==> config.mk <==
export PLATFORM = asap7
export DESIGN_NAME = hazard_ctrl
export DESIGN_NICKNAME = d
export VERILOG_FILES = /design/src/rtl/hazard_ctrl.sv
export SDC_FILE = /design/constraint.sdc
export NUM_CORES = 1
export LEC_CHECK = 0
export ABC_AREA = 1
export BUFFER_PORTS_ARGS = -buffer_cell BUFx2_ASAP7_75t_R
export CORE_UTILIZATION = 44
export CORNER = TC
export DETAILED_ROUTE_END_ITERATION = 6
export PLACE_DENSITY = 0.9
export SYNTH_ARGS = -nofsm -noshare
export SYNTH_HDL_FRONTEND = slang
export SYNTH_SLANG_ARGS = --single-unit
==> constraint.sdc <==
# times in ps, capacitances in fF
create_clock -name clk -period 258 [get_ports clk]
set_input_delay 25.8 -clock clk [delete_from_list [all_inputs] [get_ports clk]]
set_output_delay 25.8 -clock clk [all_outputs]
set_load 1 [all_outputs]
==> src/rtl/hazard_ctrl.sv <==
// Stall/bubble/flush controller for the 5-stage RV32I pipe: load-use bubbles, redirect flushes,
// I/D memory wait freeze with early-response capture. Optional perf counters under HAZARD_PERF_EN.
module hazard_ctrl #(
   parameter int LU_BUBBLES = 1,
   parameter int CNT_W      = 32
) (
   input  logic             clk,
   input  logic             rst,
   input  logic [4:0]       rs1_ID,
   input  logic [4:0]       rs2_ID,
   input  logic             rs1_used_ID,
   input  logic             rs2_used_ID,
   input  logic             mem_read_EX,
   input  logic [4:0]       rd_EX,
   input  logic             br_taken_EX,
   input  logic             imem_read,
   input  logic             imem_resp,
   input  logic             dmem_req,
   input  logic             dmem_resp,
   output logic             pc_load,
   output logic             load_IF_ID,
   output logic             load_ID_EX,
   output logic             load_EX_MEM,
   output logic             load_MEM_WB,
   output logic             bubble_ID_EX,
   output logic             flush_IF_ID,
   output logic             ibuf_load,
   output logic             ibuf_sel,
   output logic             dbuf_load,
   output logic             dbuf_sel,
   output logic             imem_read_mask,
   output logic             dmem_req_mask
`ifdef HAZARD_PERF_EN
   ,
   output logic [CNT_W-1:0] stall_cnt,
   output logic [CNT_W-1:0] bubble_cnt,
   output logic [CNT_W-1:0] flush_cnt
`endif
);

   localparam logic [1:0] RUN      = 2'd0;
   localparam logic [1:0] BUBBLE   = 2'd1;
   localparam logic [1:0] MEM_WAIT = 2'd2;
   localparam logic [1:0] LU_INIT  = 2'(LU_BUBBLES - 1);

   logic [1:0] state_q, state_d;
   logic [1:0] bub_cnt_q, bub_cnt_d;
   logic       if_done_q, if_done_d;
   logic       mem_done_q, mem_done_d;
   logic       i_wait, d_wait, stall, lu_hazard;

   assign i_wait = imem_read & ~imem_resp & ~if_done_q;
   assign d_wait = dmem_req & ~dmem_resp & ~mem_done_q;
   assign stall  = i_wait | d_wait;

   assign lu_hazard = mem_read_EX & (rd_EX != 5'd0) &
                      ((rs1_used_ID & (rs1_ID == rd_EX)) | (rs2_used_ID & (rs2_ID == rd_EX)));

   always_comb begin
      pc_load        = 1'b0;
      load_IF_ID     = 1'b0;
      load_ID_EX     = 1'b0;
      load_EX_MEM    = 1'b0;
      load_MEM_WB    = 1'b0;
      bubble_ID_EX   = 1'b0;
      flush_IF_ID    = 1'b0;
      ibuf_load      = 1'b0;
      ibuf_sel       = 1'b0;
      dbuf_load      = 1'b0;
      dbuf_sel       = 1'b0;
      imem_read_mask = 1'b0;
      dmem_req_mask  = 1'b0;
      state_d        = state_q;
      bub_cnt_d      = bub_cnt_q;
      if_done_d      = if_done_q;
      mem_done_d     = mem_done_q;
      // Outputs are forced low while reset is held, even though they are combinational.
      if (!rst) begin
         imem_read_mask = if_done_q;
         dmem_req_mask  = mem_done_q;
         if (stall) begin
            ibuf_load  = imem_resp;
            dbuf_load  = dmem_resp;
            if_done_d  = if_done_q | imem_resp;
            mem_done_d = mem_done_q | dmem_resp;
            state_d    = MEM_WAIT;
         end else begin
            if_done_d  = 1'b0;
            mem_done_d = 1'b0;
            ibuf_sel   = if_done_q;
            dbuf_sel   = mem_done_q;
            if (br_taken_EX) begin
               pc_load      = 1'b1;
               load_IF_ID   = 1'b1;
               load_ID_EX   = 1'b1;
               load_EX_MEM  = 1'b1;
               load_MEM_WB  = 1'b1;
               bubble_ID_EX = 1'b1;
               flush_IF_ID  = 1'b1;
               bub_cnt_d    = 2'd0;
               state_d      = RUN;
            end else if (state_q == BUBBLE || lu_hazard) begin
               // ID and PC hold; ID/EX takes a NOP while the older stages drain.
               load_ID_EX   = 1'b1;
               load_EX_MEM  = 1'b1;
               load_MEM_WB  = 1'b1;
               bubble_ID_EX = 1'b1;
               if (state_q == BUBBLE) begin
                  bub_cnt_d = bub_cnt_q - 2'd1;
                  if (bub_cnt_q <= 2'd1) state_d = RUN;
               end else if (LU_BUBBLES > 1) begin
                  bub_cnt_d = LU_INIT;
                  state_d   = BUBBLE;
               end else begin
                  state_d = RUN;
               end
            end else begin
               pc_load     = 1'b1;
               load_IF_ID  = 1'b1;
               load_ID_EX  = 1'b1;
               load_EX_MEM = 1'b1;
               load_MEM_WB = 1'b1;
               state_d     = RUN;
            end
         end
      end
   end

   always_ff @(posedge clk or posedge rst) begin
      if (rst) begin
         state_q    <= RUN;
         bub_cnt_q  <= 2'd0;
         if_done_q  <= 1'b0;
         mem_done_q <= 1'b0;
      end else begin
         state_q    <= state_d;
         bub_cnt_q  <= bub_cnt_d;
         if_done_q  <= if_done_d;
         mem_done_q <= mem_done_d;
      end
   end

`ifdef HAZARD_PERF_EN
   function automatic logic [CNT_W-1:0] sat_inc(input logic [CNT_W-1:0] v, input logic en);
      if (en && (v != {CNT_W{1'b1}})) return v + 1'b1;
      return v;
   endfunction

   logic [CNT_W-1:0] stall_cnt_q, bubble_cnt_q, flush_cnt_q;

   // Bubble count covers load-use NOP cycles only; redirect cycles are counted as flushes.
   always_ff @(posedge clk or posedge rst) begin
      if (rst) begin
         stall_cnt_q  <= '0;
         bubble_cnt_q <= '0;
         flush_cnt_q  <= '0;
      end else begin
         stall_cnt_q  <= sat_inc(stall_cnt_q, stall);
         bubble_cnt_q <= sat_inc(bubble_cnt_q, bubble_ID_EX & ~flush_IF_ID);
         flush_cnt_q  <= sat_inc(flush_cnt_q, flush_IF_ID);
      end
   end

   assign stall_cnt  = stall_cnt_q;
   assign bubble_cnt = bubble_cnt_q;
   assign flush_cnt  = flush_cnt_q;
`else
   logic unused_cfg;
   assign unused_cfg = (CNT_W > 0);
`endif

endmodule

==> impl_results.md, run 1 <==
- Status: complete, no violations
- Nets: 134
- WP data arrival: 215 ps
- Largest net degree at the start of global routing: 11
- Worst-Skew Late Latency: 32 ps
- Root Driver: BUFx2
- Placement Rows: 15
- Setup crit start kind: flop
- Crit path kind: flop to output pin
- XOR/XNOR Fraction of Synth Area: 0.310
- MaxCap Viol Count: 0
- DR pass1 iterations: 2
- Compound-gate portion of the synthesized area: 0.106
- Residual DRC: 0
- DR WL M4: 13 um
- N_diodes: 0
- Deepest clock path buffer count: 2
- Clock-pin slew on the worst setup and hold paths: 7 ps
- First-pass GRT wire length: 282 um
- Total CTS buffers: 3
- Synth warnings: 1
- Top Ports: 38
- Synth area leaders: XNOR2x1 (13%), DFFASRHQNx1 (9.4%), NOR2x1 (8.7%)
- I/O Buffers: 37
- Hold Violations, Final: 0
- Dominant synthesized flop cell: DFFASRHQNx1
- Area growth syn-to-layout: 43.0%
- GPL Wtd Cong: 0.474
- VDD IR max: 1.78 mV
- Mapped Cells: 70
- Height of the chip: 6.28 um
- RSZ-0062 raised after global routing: false
- Clk sinks: 2
- Syn Area/Cell: 0.115 um2
- Share of cells above drive strength 1: 0.570
- CP max-delay cell: DFFASRHQNx1
- Pleak: 8.35 nW
- Die ar.: 39.5 um2
- Critical-path cell list: AND3x2, OR3x2, AOI21x1, BUFx2
- M2 wire length: 51 um
- CP Capture Type: output pin
- Htree depth: 1
- Vias per cell: 4.88
- Vias in the first global route: 790
- Crit Path Max Fanout: 4
- Seq/Total Area, Yosys: 0.0939
- TNS Setup: 0 ps
- Leading area contributor after synthesis: XNOR2x1
- Simple-Gate Fraction of Synth Area: 0.365
- CTS tree: built
- Most frequent cell after synthesis: INVx1
- Pwr dens: 5760 nW/um2
- FFs w/ async S/R, synth: 1.00
- Tcrit/Tclk final: 0.935
- Slew HR: 0.869
- Hold buffer count at CTS: 0
- Worst slew pin tran: 41.9 ps
- Worst min path class: input pin to async pin
- Netlist cell types: 24
- Grt total ovfl: 0
- Initial Util: 0.473
- Synth cell count leaders: INVx1 (12), NOR2x1 (8), XNOR2x1 (6)
- CP max stage delay: 69 ps
- Die W: 6.28 um
- Setup violations, final: 0
- Routed WL per cell: 1.12 um
- DP Wirelength: 149 um
- Slew Limit Fails: 0
- Floorplan core area: 17.1 um2
- Gr usage total: 0.0542
- ANT nets after route: 0
- Largest family of logic cells by synthesized area: simple AND/OR/NAND/NOR gates
- Mapped Area: 8.08 um2
- Final min period: 241 ps
- Post-cts repair resize count: 0
- Area share of the largest cell type after synthesis: 0.130
- 1st-iter DRT viols: 10
- Routed WL: 154 um
- M3 WL: 72 um
- Post-synthesis register bit count: 2
- Setup ws final: 16.7 ps
- Top Metal Used: M5
- Adder-cell share of the synthesized area: 0
- Worst Clk Skew: 0.784 ps
- Worst endpoint required time: 232 ps
- Via count: 669
- FMAX: 4140 MHz
- Post-CTS Setup Bufs: 0
- Post-Place Worst Slack: 51.6 ps
-- cell families after synthesis --
| family | after synthesis |
|---|---|
| XOR/XNOR | 15 |
| buffers and inverters | 17 |
| flip-flops | 2 |
| AND/OR/NAND/NOR | 28 |
| AO/OA/AOI/OAI | 7 |
| other | 1 |
-- placed cells by master, fill, tap and decap left out --
cell type / netlist / routed
NOR2x2: 2 / 2
XOR2x2: 4 / 4
OAI21x1: 1 / 1
AND3x2: 2 / 2
XNOR2x1: 6 / 6
NAND2x2: 2 / 2
TIEHIx1: 1 / 2
AOI21x1: 3 / 3
XNOR2x2: 4 / 4
NOR3x1: 2 / 2
INVx3: 1 / 1
BUFx2: 3 / 40
NAND2x1: 5 / 5
XOR2x1: 1 / 1
OR3x1: 3 / 3
OA21x2: 1 / 1
OR3x2: 1 / 1
NAND3x1: 1 / 1
NOR2x1: 8 / 8
AND2x2: 2 / 2
INVx1: 12 / 12
DFFASRHQNx1: 2 / 2
OA22x2: 2 / 2
-- sequential cells by signal, indices dropped and copies added, names as in the netlist --
name and flops:
if_done_q 1, mem_done_q 1
-- power breakdown --
| part | switching, mW | internal [mW] |
|---|---|---|
| clock network | 0.00453 | 0.0116 |
| logic | 0.0200 | 0.0214 |
| registers | 0.00110 | 0.00787 |
-- worst max-delay path: cells and delay by family (launching register included) --
family | cells | cell delay (ps)
compound gates | 1 | 18
buf+inv | 1 | 22
flops | 1 | 69
simple gates | 2 | 74
-- stage by stage --
stage | instances | area, um2 | hold WS (ps) | power, mW | util
after floorplan | 71 | 8.12 | 29.2 | 0.0374 | -
after global placement | 134 | 11.3 | 43.5 | 0.0501 | 0.664
after detailed placement | 134 | 11.3 | 44.1 | 0.0508 | 0.664
after CTS | 137 | 11.5 | 9.27 | 0.0673 | 0.677
after global routing | 137 | 11.5 | 9.18 | 0.0702 | 0.677
final | 137 | 11.5 | 10.2 | 0.0665 | 0.677
-- path summary, 6_finish.rpt --
| path | endpoint | slack, ps | start | cells past startpoint |
|---|---|---|---|---|
| setup / recovery | load_IF_ID | 17 | if_done_q$_DFFE_PP0N_ | 4 |
| hold / removal | if_done_q$_DFFE_PP0N_ | 10 | rst | 2 |
| setup reg to reg | mem_done_q$_DFFE_PP0N_ | 109 | if_done_q$_DFFE_PP0N_ | 2 |
| hold reg to reg | if_done_q$_DFFE_PP0N_ | 86 | if_done_q$_DFFE_PP0N_ | 2 |
| max in group asynchronous | mem_done_q$_DFFE_PP0N_ | 229 | rst | 2 |
| min in group clk | mem_done_q$_DFFE_PP0N_ | 36 | rst | 2 |
-- metal layers --
| metal | GRT usage | vias to the layer above |
|---|---|---|
| M6 | 0 | 0 |
| M7 | 0 | - |
| M4 | 0.0175 | 22 |
| M2 | 0.0991 | 329 |
| M1 | - | 270 |
| M5 | 0.0421 | 0 |
| M3 | 0.107 | 48 |
-- cell type report --
type	count	area (um2)
inverter	13	0.598
timing repair buffer	37	2.70
multi-input combinational	50	6.31
tie	2	0.0875
clock buffer	3	0.219
tap	30	0.875
sequential	2	0.758
fill	97	5.51
No activity file was read; power rests on OpenSTA's default activity.
==> run 2, diff against run 1 <==
==> config.mk (replaced) <==
export PLATFORM = asap7
export DESIGN_NAME = hazard_ctrl
export DESIGN_NICKNAME = d
export VERILOG_FILES = /design/src/rtl/hazard_ctrl.sv
export SDC_FILE = /design/constraint.sdc
export NUM_CORES = 1
export LEC_CHECK = 0
export BUFFER_PORTS_ARGS = -buffer_cell BUFx2_ASAP7_75t_R
export CORE_AREA = 1 1 5.1 5.3
export CORNER = TC
export DETAILED_ROUTE_END_ITERATION = 6
export DIE_AREA = 0 0 6.1 6.3
export PLACE_DENSITY = 0.8
export SYNTH_ARGS = -nofsm -noshare
export SYNTH_HDL_FRONTEND = slang
export SYNTH_SLANG_ARGS = --single-unit
==> run 2 against run 1 <==
Compared with the run above: sequential share of layout area increased by 1.8 points; register-to-register slack got worse by 4 ps; count of clock-buffer cells in the layout unchanged; global-route usage decreased by 0.56 points; sequential power decreased by 6.7%; first-iteration DRC count decreased by 60%; synthesized cell count decreased by 36%; final cell count decreased by 17%; synthesized area decreased by 34%; die area decreased by 2.7%; critical path type unchanged.
==> impl_results.md, run 2 <==
- Status: complete, no violations
- CP Capture Type: output pin
- Worst Setup SP: mem_done_q$_DFFE_PP0N_
- Share of cells above drive strength 1: 0.607
- RSZ-0062 raised after global routing: false
- 1st-iter DRT viols: 4
- Height of the chip: 6.30 um
- Placement Rows: 15
- Top Registers: if_done_q: 1 flops, mem_done_q: 1 flops
- VDD IR max: 1.17 mV
- Setup slack, reg-to-reg: 105 ps
- ANT nets after route: 0
- Grt total ovfl: 0
- Gr usage total: 0.0485
- GR Util M4: 0.0482
- Worst endpoint required time: 232 ps
- Hold Violations, Final: 0
- WP data arrival: 214 ps
- Seq pwr share: 0.152
- Worst Clk Skew: 0.854 ps
- Commonest non-fill, non-tap cells in the layout: BUFx2 (40), XNOR2x1 (8), AND3x1 (6)
- Mapped Cells: 45
- Slew Limit Fails: 0
- Hold buffer count at CTS: 0
- Worst R2R Start: mem_done_q$_DFFE_PP0N_
- Vias per cell: 4.75
- Gr busiest metal: M3
- Root Driver: BUFx2
- DR pass1 iterations: 2
- Synth area leaders: XNOR2x1 (26%), DFFASRHQNx1 (14%), AND3x1 (9.9%)
- Cell Int Power: 0.0366 mW
- Routed WL: 141 um
- Slew HR: 0.860
- Global Route M2 Usage: 0.0782
- Post-synthesis register bit count: 2
- Die ar.: 38.4 um2
- Hold Slack: 10.7 ps
- Syn Area/Cell: 0.118 um2
- Deepest clock path buffer count: 2
- Switch share: 0.336
- Via count: 542
- Clock-pin slew on the worst setup and hold paths: 7 ps
- Tcrit/Tclk final: 0.928
- GPL Wtd Cong: 0.517
- Worst min path class: input pin to async pin
- First-pass GRT wire length: 234 um
- Worst slew pin tran: 44.9 ps
- Area growth syn-to-layout: 69.9%
- Clock share of power: 0.301
- Netlist cell types: 17
- I/O Buffers: 37
- M3 GRT Util: 0.0854
- Post-CTS Setup Bufs: 0
- Setup crit start kind: flop
- Combinational Power Share: 0.547
- Vias in the first global route: 551
- Sequential cell area: 0.758 um2
- Most frequent cell after synthesis: XNOR2x1
- R2R cell count: 3
- Residual DRC: 0
- Post-cts repair resize count: 0
- Crit Path Max Fanout: 5
- Synth cell count leaders: XNOR2x1 (8), AND3x1 (6), INVx1 (5)
- FFs w/ async S/R, synth: 1.00
- DP Area: 8.82 um2
- Top Ports: 38
- Mapped Area: 5.32 um2
- MaxCap Viol Count: 0
- Worst-Skew Late Latency: 33 ps
- Synth warnings: 1
- Floorplan core area: 16.4 um2
- Die W: 6.10 um
- Multi-input logic area: 4.01 um2
- Seq/Total Area, Yosys: 0.142
- Area share of the largest cell type after synthesis: 0.263
- Leading area contributor after synthesis: XNOR2x1
- TNS Setup: 0 ps
- Setup violations, final: 0
- Nets: 111
- CTS tree: built
- Design Area, Final: 9.04 um2
- Htree depth: 1
- Initial Util: 0.324
- Crit path kind: flop to output pin
- NetSw: 0.0185 mW
- Routed WL per cell: 1.24 um
- Dominant synthesized flop cell: DFFASRHQNx1
- Pleak: 6.83 nW
- Pwr dens: 6090 nW/um2
- Final min period: 239 ps
- Clk sinks: 2
- N_diodes: 0
- Most common cell after layout, fill and taps aside: BUFx2
- Total CTS buffers: 3
- FMAX: 4180 MHz
- DP Wirelength: 135 um
- Fillers: 102
- Largest net degree at the start of global routing: 9
- Crit path capture: flush_IF_ID
- Worst r2r dst: if_done_q$_DFFE_PP0N_
run 2: changes by cell type after synthesis, moves of 3 or more:
cell	delta
AND3x1	+6
AOI21x1	-3
INVx1	-7
NAND2x1	-5
NOR2x1	-4
XOR2x2	-4
run 2: power by group through the flow:
stage	Sequential (mW)	Combinational (mW)	Clock [mW]
floorplan	0.00928	0.0156	0
global placement	0.00843	0.0299	0
detailed placement	0.00845	0.0303	0
CTS	0.00837	0.0304	0.0168
global route	0.00847	0.0314	0.0183
finish	0.00837	0.0301	0.0166
run 2: layer usage:
layer | part of all wire | wire, um
M2 | 0.26 | 37
M3 | 0.44 | 62
M4 | 0.23 | 33
M5 | 0.057 | 8
M6 | 0 | 0
M7 | 0 | 0
run 2: worst max-delay path: stages, from the launching register on:
cell,delay [ps]
DFFASRHQNx1,56
AND3x1,30
OR2x2,27
NOR2x1,21
AND2x2,27
BUFx2,19
run 2: cells by family (layout without fill, tap and decap cells):
logic type / Yosys count / count (layout) / synth area share
compound gates: 6 / 6 / 0.137
simple gates: 17 / 17 / 0.293
xor+xnor: 10 / 10 / 0.323
flops: 2 / 2 / 0.142
other cells: 1 / 2 / 0.00822
buf+inv: 9 / 47 / 0.0959
run 2: cell type report:
cell class,count,area share
Sequential cell,2,0.0839
Inverter,5,0.0242
Tie cell,2,0.00968
Tap cell,30,0.0968
Multi-Input combinational cell,33,0.444
Timing Repair Buffer,39,0.318
Clock buffer,3,0.0242
run 2: worst min-delay path by stage:
stage               from                     end  slack, ps  depth (start not counted)
floorplan            rst   if_done_q$_DFFE_PP0N_         42                          2
global placement     rst   if_done_q$_DFFE_PP0N_         46                          2
detailed placement   rst   if_done_q$_DFFE_PP0N_         46                          2
CTS                  rst   if_done_q$_DFFE_PP0N_         11                          2
global route         rst  mem_done_q$_DFFE_PP0N_         12                          2
finish               rst   if_done_q$_DFFE_PP0N_         11                          2
run 2: metrics by stage:
stage          std cells  worst slack, ps   util  power [mW]
6_report             114             18.5  0.551      0.0551
5_1_grt              114             8.81  0.551      0.0582
4_1_cts              114             17.4  0.551      0.0556
3_5_place_dp         111             30.1  0.538      0.0388
3_3_place_gp         111             30.5  0.538      0.0384
2_1_floorplan         46             58.3      -      0.0249
==> run 3, diff against run 2 <==
--- a/config.mk
+++ b/config.mk
@@ -11,6 +11,7 @@
 export DETAILED_ROUTE_END_ITERATION = 6
 export DIE_AREA = 0 0 6.1 6.3
 export PLACE_DENSITY = 0.8
+export SETUP_SLACK_MARGIN = 20.0
 export SYNTH_ARGS = -nofsm -noshare
 export SYNTH_HDL_FRONTEND = slang
 export SYNTH_SLANG_ARGS = --single-unit
==> run 3 against run 2 <==
Compared with the run above: register-to-register slack worse by 4 ps; combinational power is 7.6% higher; power is 4.1% higher; count of clock-buffer cells in the layout stayed put; non-clock buffer count is 2 higher; sequential share of layout area is 0.27 points lower; global-route usage hardly changed; die area stayed put; wire length is 0.71% higher; final cell count is 1.8% higher; critical path depth stayed put.
==> impl_results.md, run 3 (synthesized netlist as in run 2, its figures left out) <==
- ANT nets after route: 0
- RSZ-0062 raised after global routing: true
- Total CTS buffers: 3
- Fin util: 0.570
- Height of the chip: 6.30 um
- Top Registers: if_done_q: 1 flops, mem_done_q: 1 flops
- M3 GRT Util: 0.0854
- Crit path kind: flop to output pin
- WP data arrival: 207 ps
- Share of cells above drive strength 1: 0.628
- Fin cells: 116
- Nets: 113
- Worst Setup SP: mem_done_q$_DFFE_PP0N_
- Worst R2R Start: mem_done_q$_DFFE_PP0N_
- Status: complete, no violations
- Vias per cell: 4.66
- Area growth syn-to-layout: 75.6%
- Tcrit/Tclk final: 0.902
- N_diodes: 0
- I/O Buffers: 37
- Routed WL per cell: 1.22 um
- Routed WL: 142 um
- Root Driver: BUFx2
- Setup crit start kind: flop
- Global Route M2 Usage: 0.0772
- FMAX: 4300 MHz
- First-pass GRT wire length: 233 um
- Critical-path cell list: AND3x1, OR2x2, NOR2x2, AND2x2, BUFx3
- DR pass1 iterations: 2
- Pwr dens: 6130 nW/um2
- Grt total ovfl: 0
- Hold buffer count at CTS: 0
- 1st-iter DRT viols: 2
- Gr busiest metal: M3
- Gr usage total: 0.0483
- Placement Rows: 15
- Multi-input logic area: 4.07 um2
- GR Util M4: 0.0482
- WP buf/inv: 1
- Htree depth: 1
- Delay-heaviest family, CP: simple AND/OR/NAND/NOR gates
- Floorplan core area: 16.4 um2
- CP max stage delay: 57 ps
- Slew HR: 0.838
- Commonest non-fill, non-tap cells in the layout: BUFx2 (39), XNOR2x1 (8), AND3x1 (6)
- Slew Limit Fails: 0
- Clock-pin slew on the worst setup and hold paths: 7 ps
- Worst min path class: input pin to async pin
- Final min period: 233 ps
- CTS tree: built
- Placed Cells: 111
- DP Wirelength: 135 um
- Crit Path Max Fanout: 4
- Post-Place Worst Slack: 30.1 ps
- Hold Violations, Final: 0
- Setup violations, final: 0
- Worst endpoint required time: 232 ps
- Worst-Skew Late Latency: 33 ps
- Deepest clock path buffer count: 2
- Residual DRC: 0
- Die ar.: 38.4 um2
- MaxCap Viol Count: 0
- GPL Wtd Cong: 0.517
- Vias in the first global route: 548
- Fillers: 103
- Most common cell after layout, fill and taps aside: BUFx2
- CP max-delay cell: DFFASRHQNx1
- Worst slew pin tran: 51.8 ps
- Initial Util: 0.324
- Clk sinks: 2
- Worst Clk Skew: 0.854 ps
- VDD IR max: 1.21 mV
- Via count: 540
- Die W: 6.10 um
- Sequential cell area: 0.758 um2
- Largest net degree at the start of global routing: 9
- TNS Setup: 0 ps
- Setup slack, reg-to-reg: 101 ps
- Pleak: 7.28 nW
- Setup ws final: 25.2 ps
- Top Ports: 38
- CP Capture Type: output pin
-- run 3: changes by cell type in the layout (fill, tap and decap cells not counted), sizes merged --
cell	previous run	this run
BUF	42	44
-- run 3: worst paths after layout --
| path | endpoint | cells after the start |
|---|---|---|
| worst min register to register | if_done_q$_DFFE_PP0N_ | 3 |
| min in group clk | mem_done_q$_DFFE_PP0N_ | 3 |
| worst max register to register | if_done_q$_DFFE_PP0N_ | 3 |
| worst min-delay path | if_done_q$_DFFE_PP0N_ | 2 |
| worst max-delay path | flush_IF_ID | 5 |
| max in group asynchronous | mem_done_q$_DFFE_PP0N_ | 2 |
-- run 3: layout make-up --
class                           instances  share of cell area
Multi-Input combinational cell         33               0.435
Timing Repair Buffer                   41               0.334
Clock buffer                            3              0.0234
Sequential cell                         2              0.0811
Tie cell                                2             0.00936
Inverter                                5              0.0234
Tap cell                               30              0.0936
-- run 3: repair_timing --
action | 4_1_cts | 5_1_grt
setup buffers | 0 | 2
endpoints found under the setup margin | 2 | 2
pin swaps | 0 | 2
gates resized for setup | 1 | 1
-- run 3: report_power, final --
| part | switching, mW | leakage [nW] | internal, mW |
|---|---|---|---|
| clock network | 0.00500 | 0.205 | 0.0116 |
| logic | 0.0136 | 6.74 | 0.0188 |
| registers | 0.000502 | 0.326 | 0.00789 |
-- run 3: layer usage --
layer / part of all wire / routed length (um) / up-vias
M7: 0 / 0 / -
M6: 0 / 0 / 0
M5: 0.056 / 8 / 0
M4: 0.24 / 34 / 15
M3: 0.44 / 63 / 49
M2: 0.25 / 36 / 258
M1: - / - / 218
-- run 3: metrics by stage --
| step | total power [mW] | hold slack [ps] | cell area, um2 |
|---|---|---|---|
| floorplan | 0.0249 | 41.6 | 5.37 |
| global placement | 0.0384 | 45.8 | 8.82 |
| detailed placement | 0.0388 | 45.6 | 8.82 |
| CTS | 0.0560 | 10.8 | 9.10 |
| global route | 0.0605 | 11.6 | 9.35 |
| finish | 0.0573 | 10.9 | 9.35 |
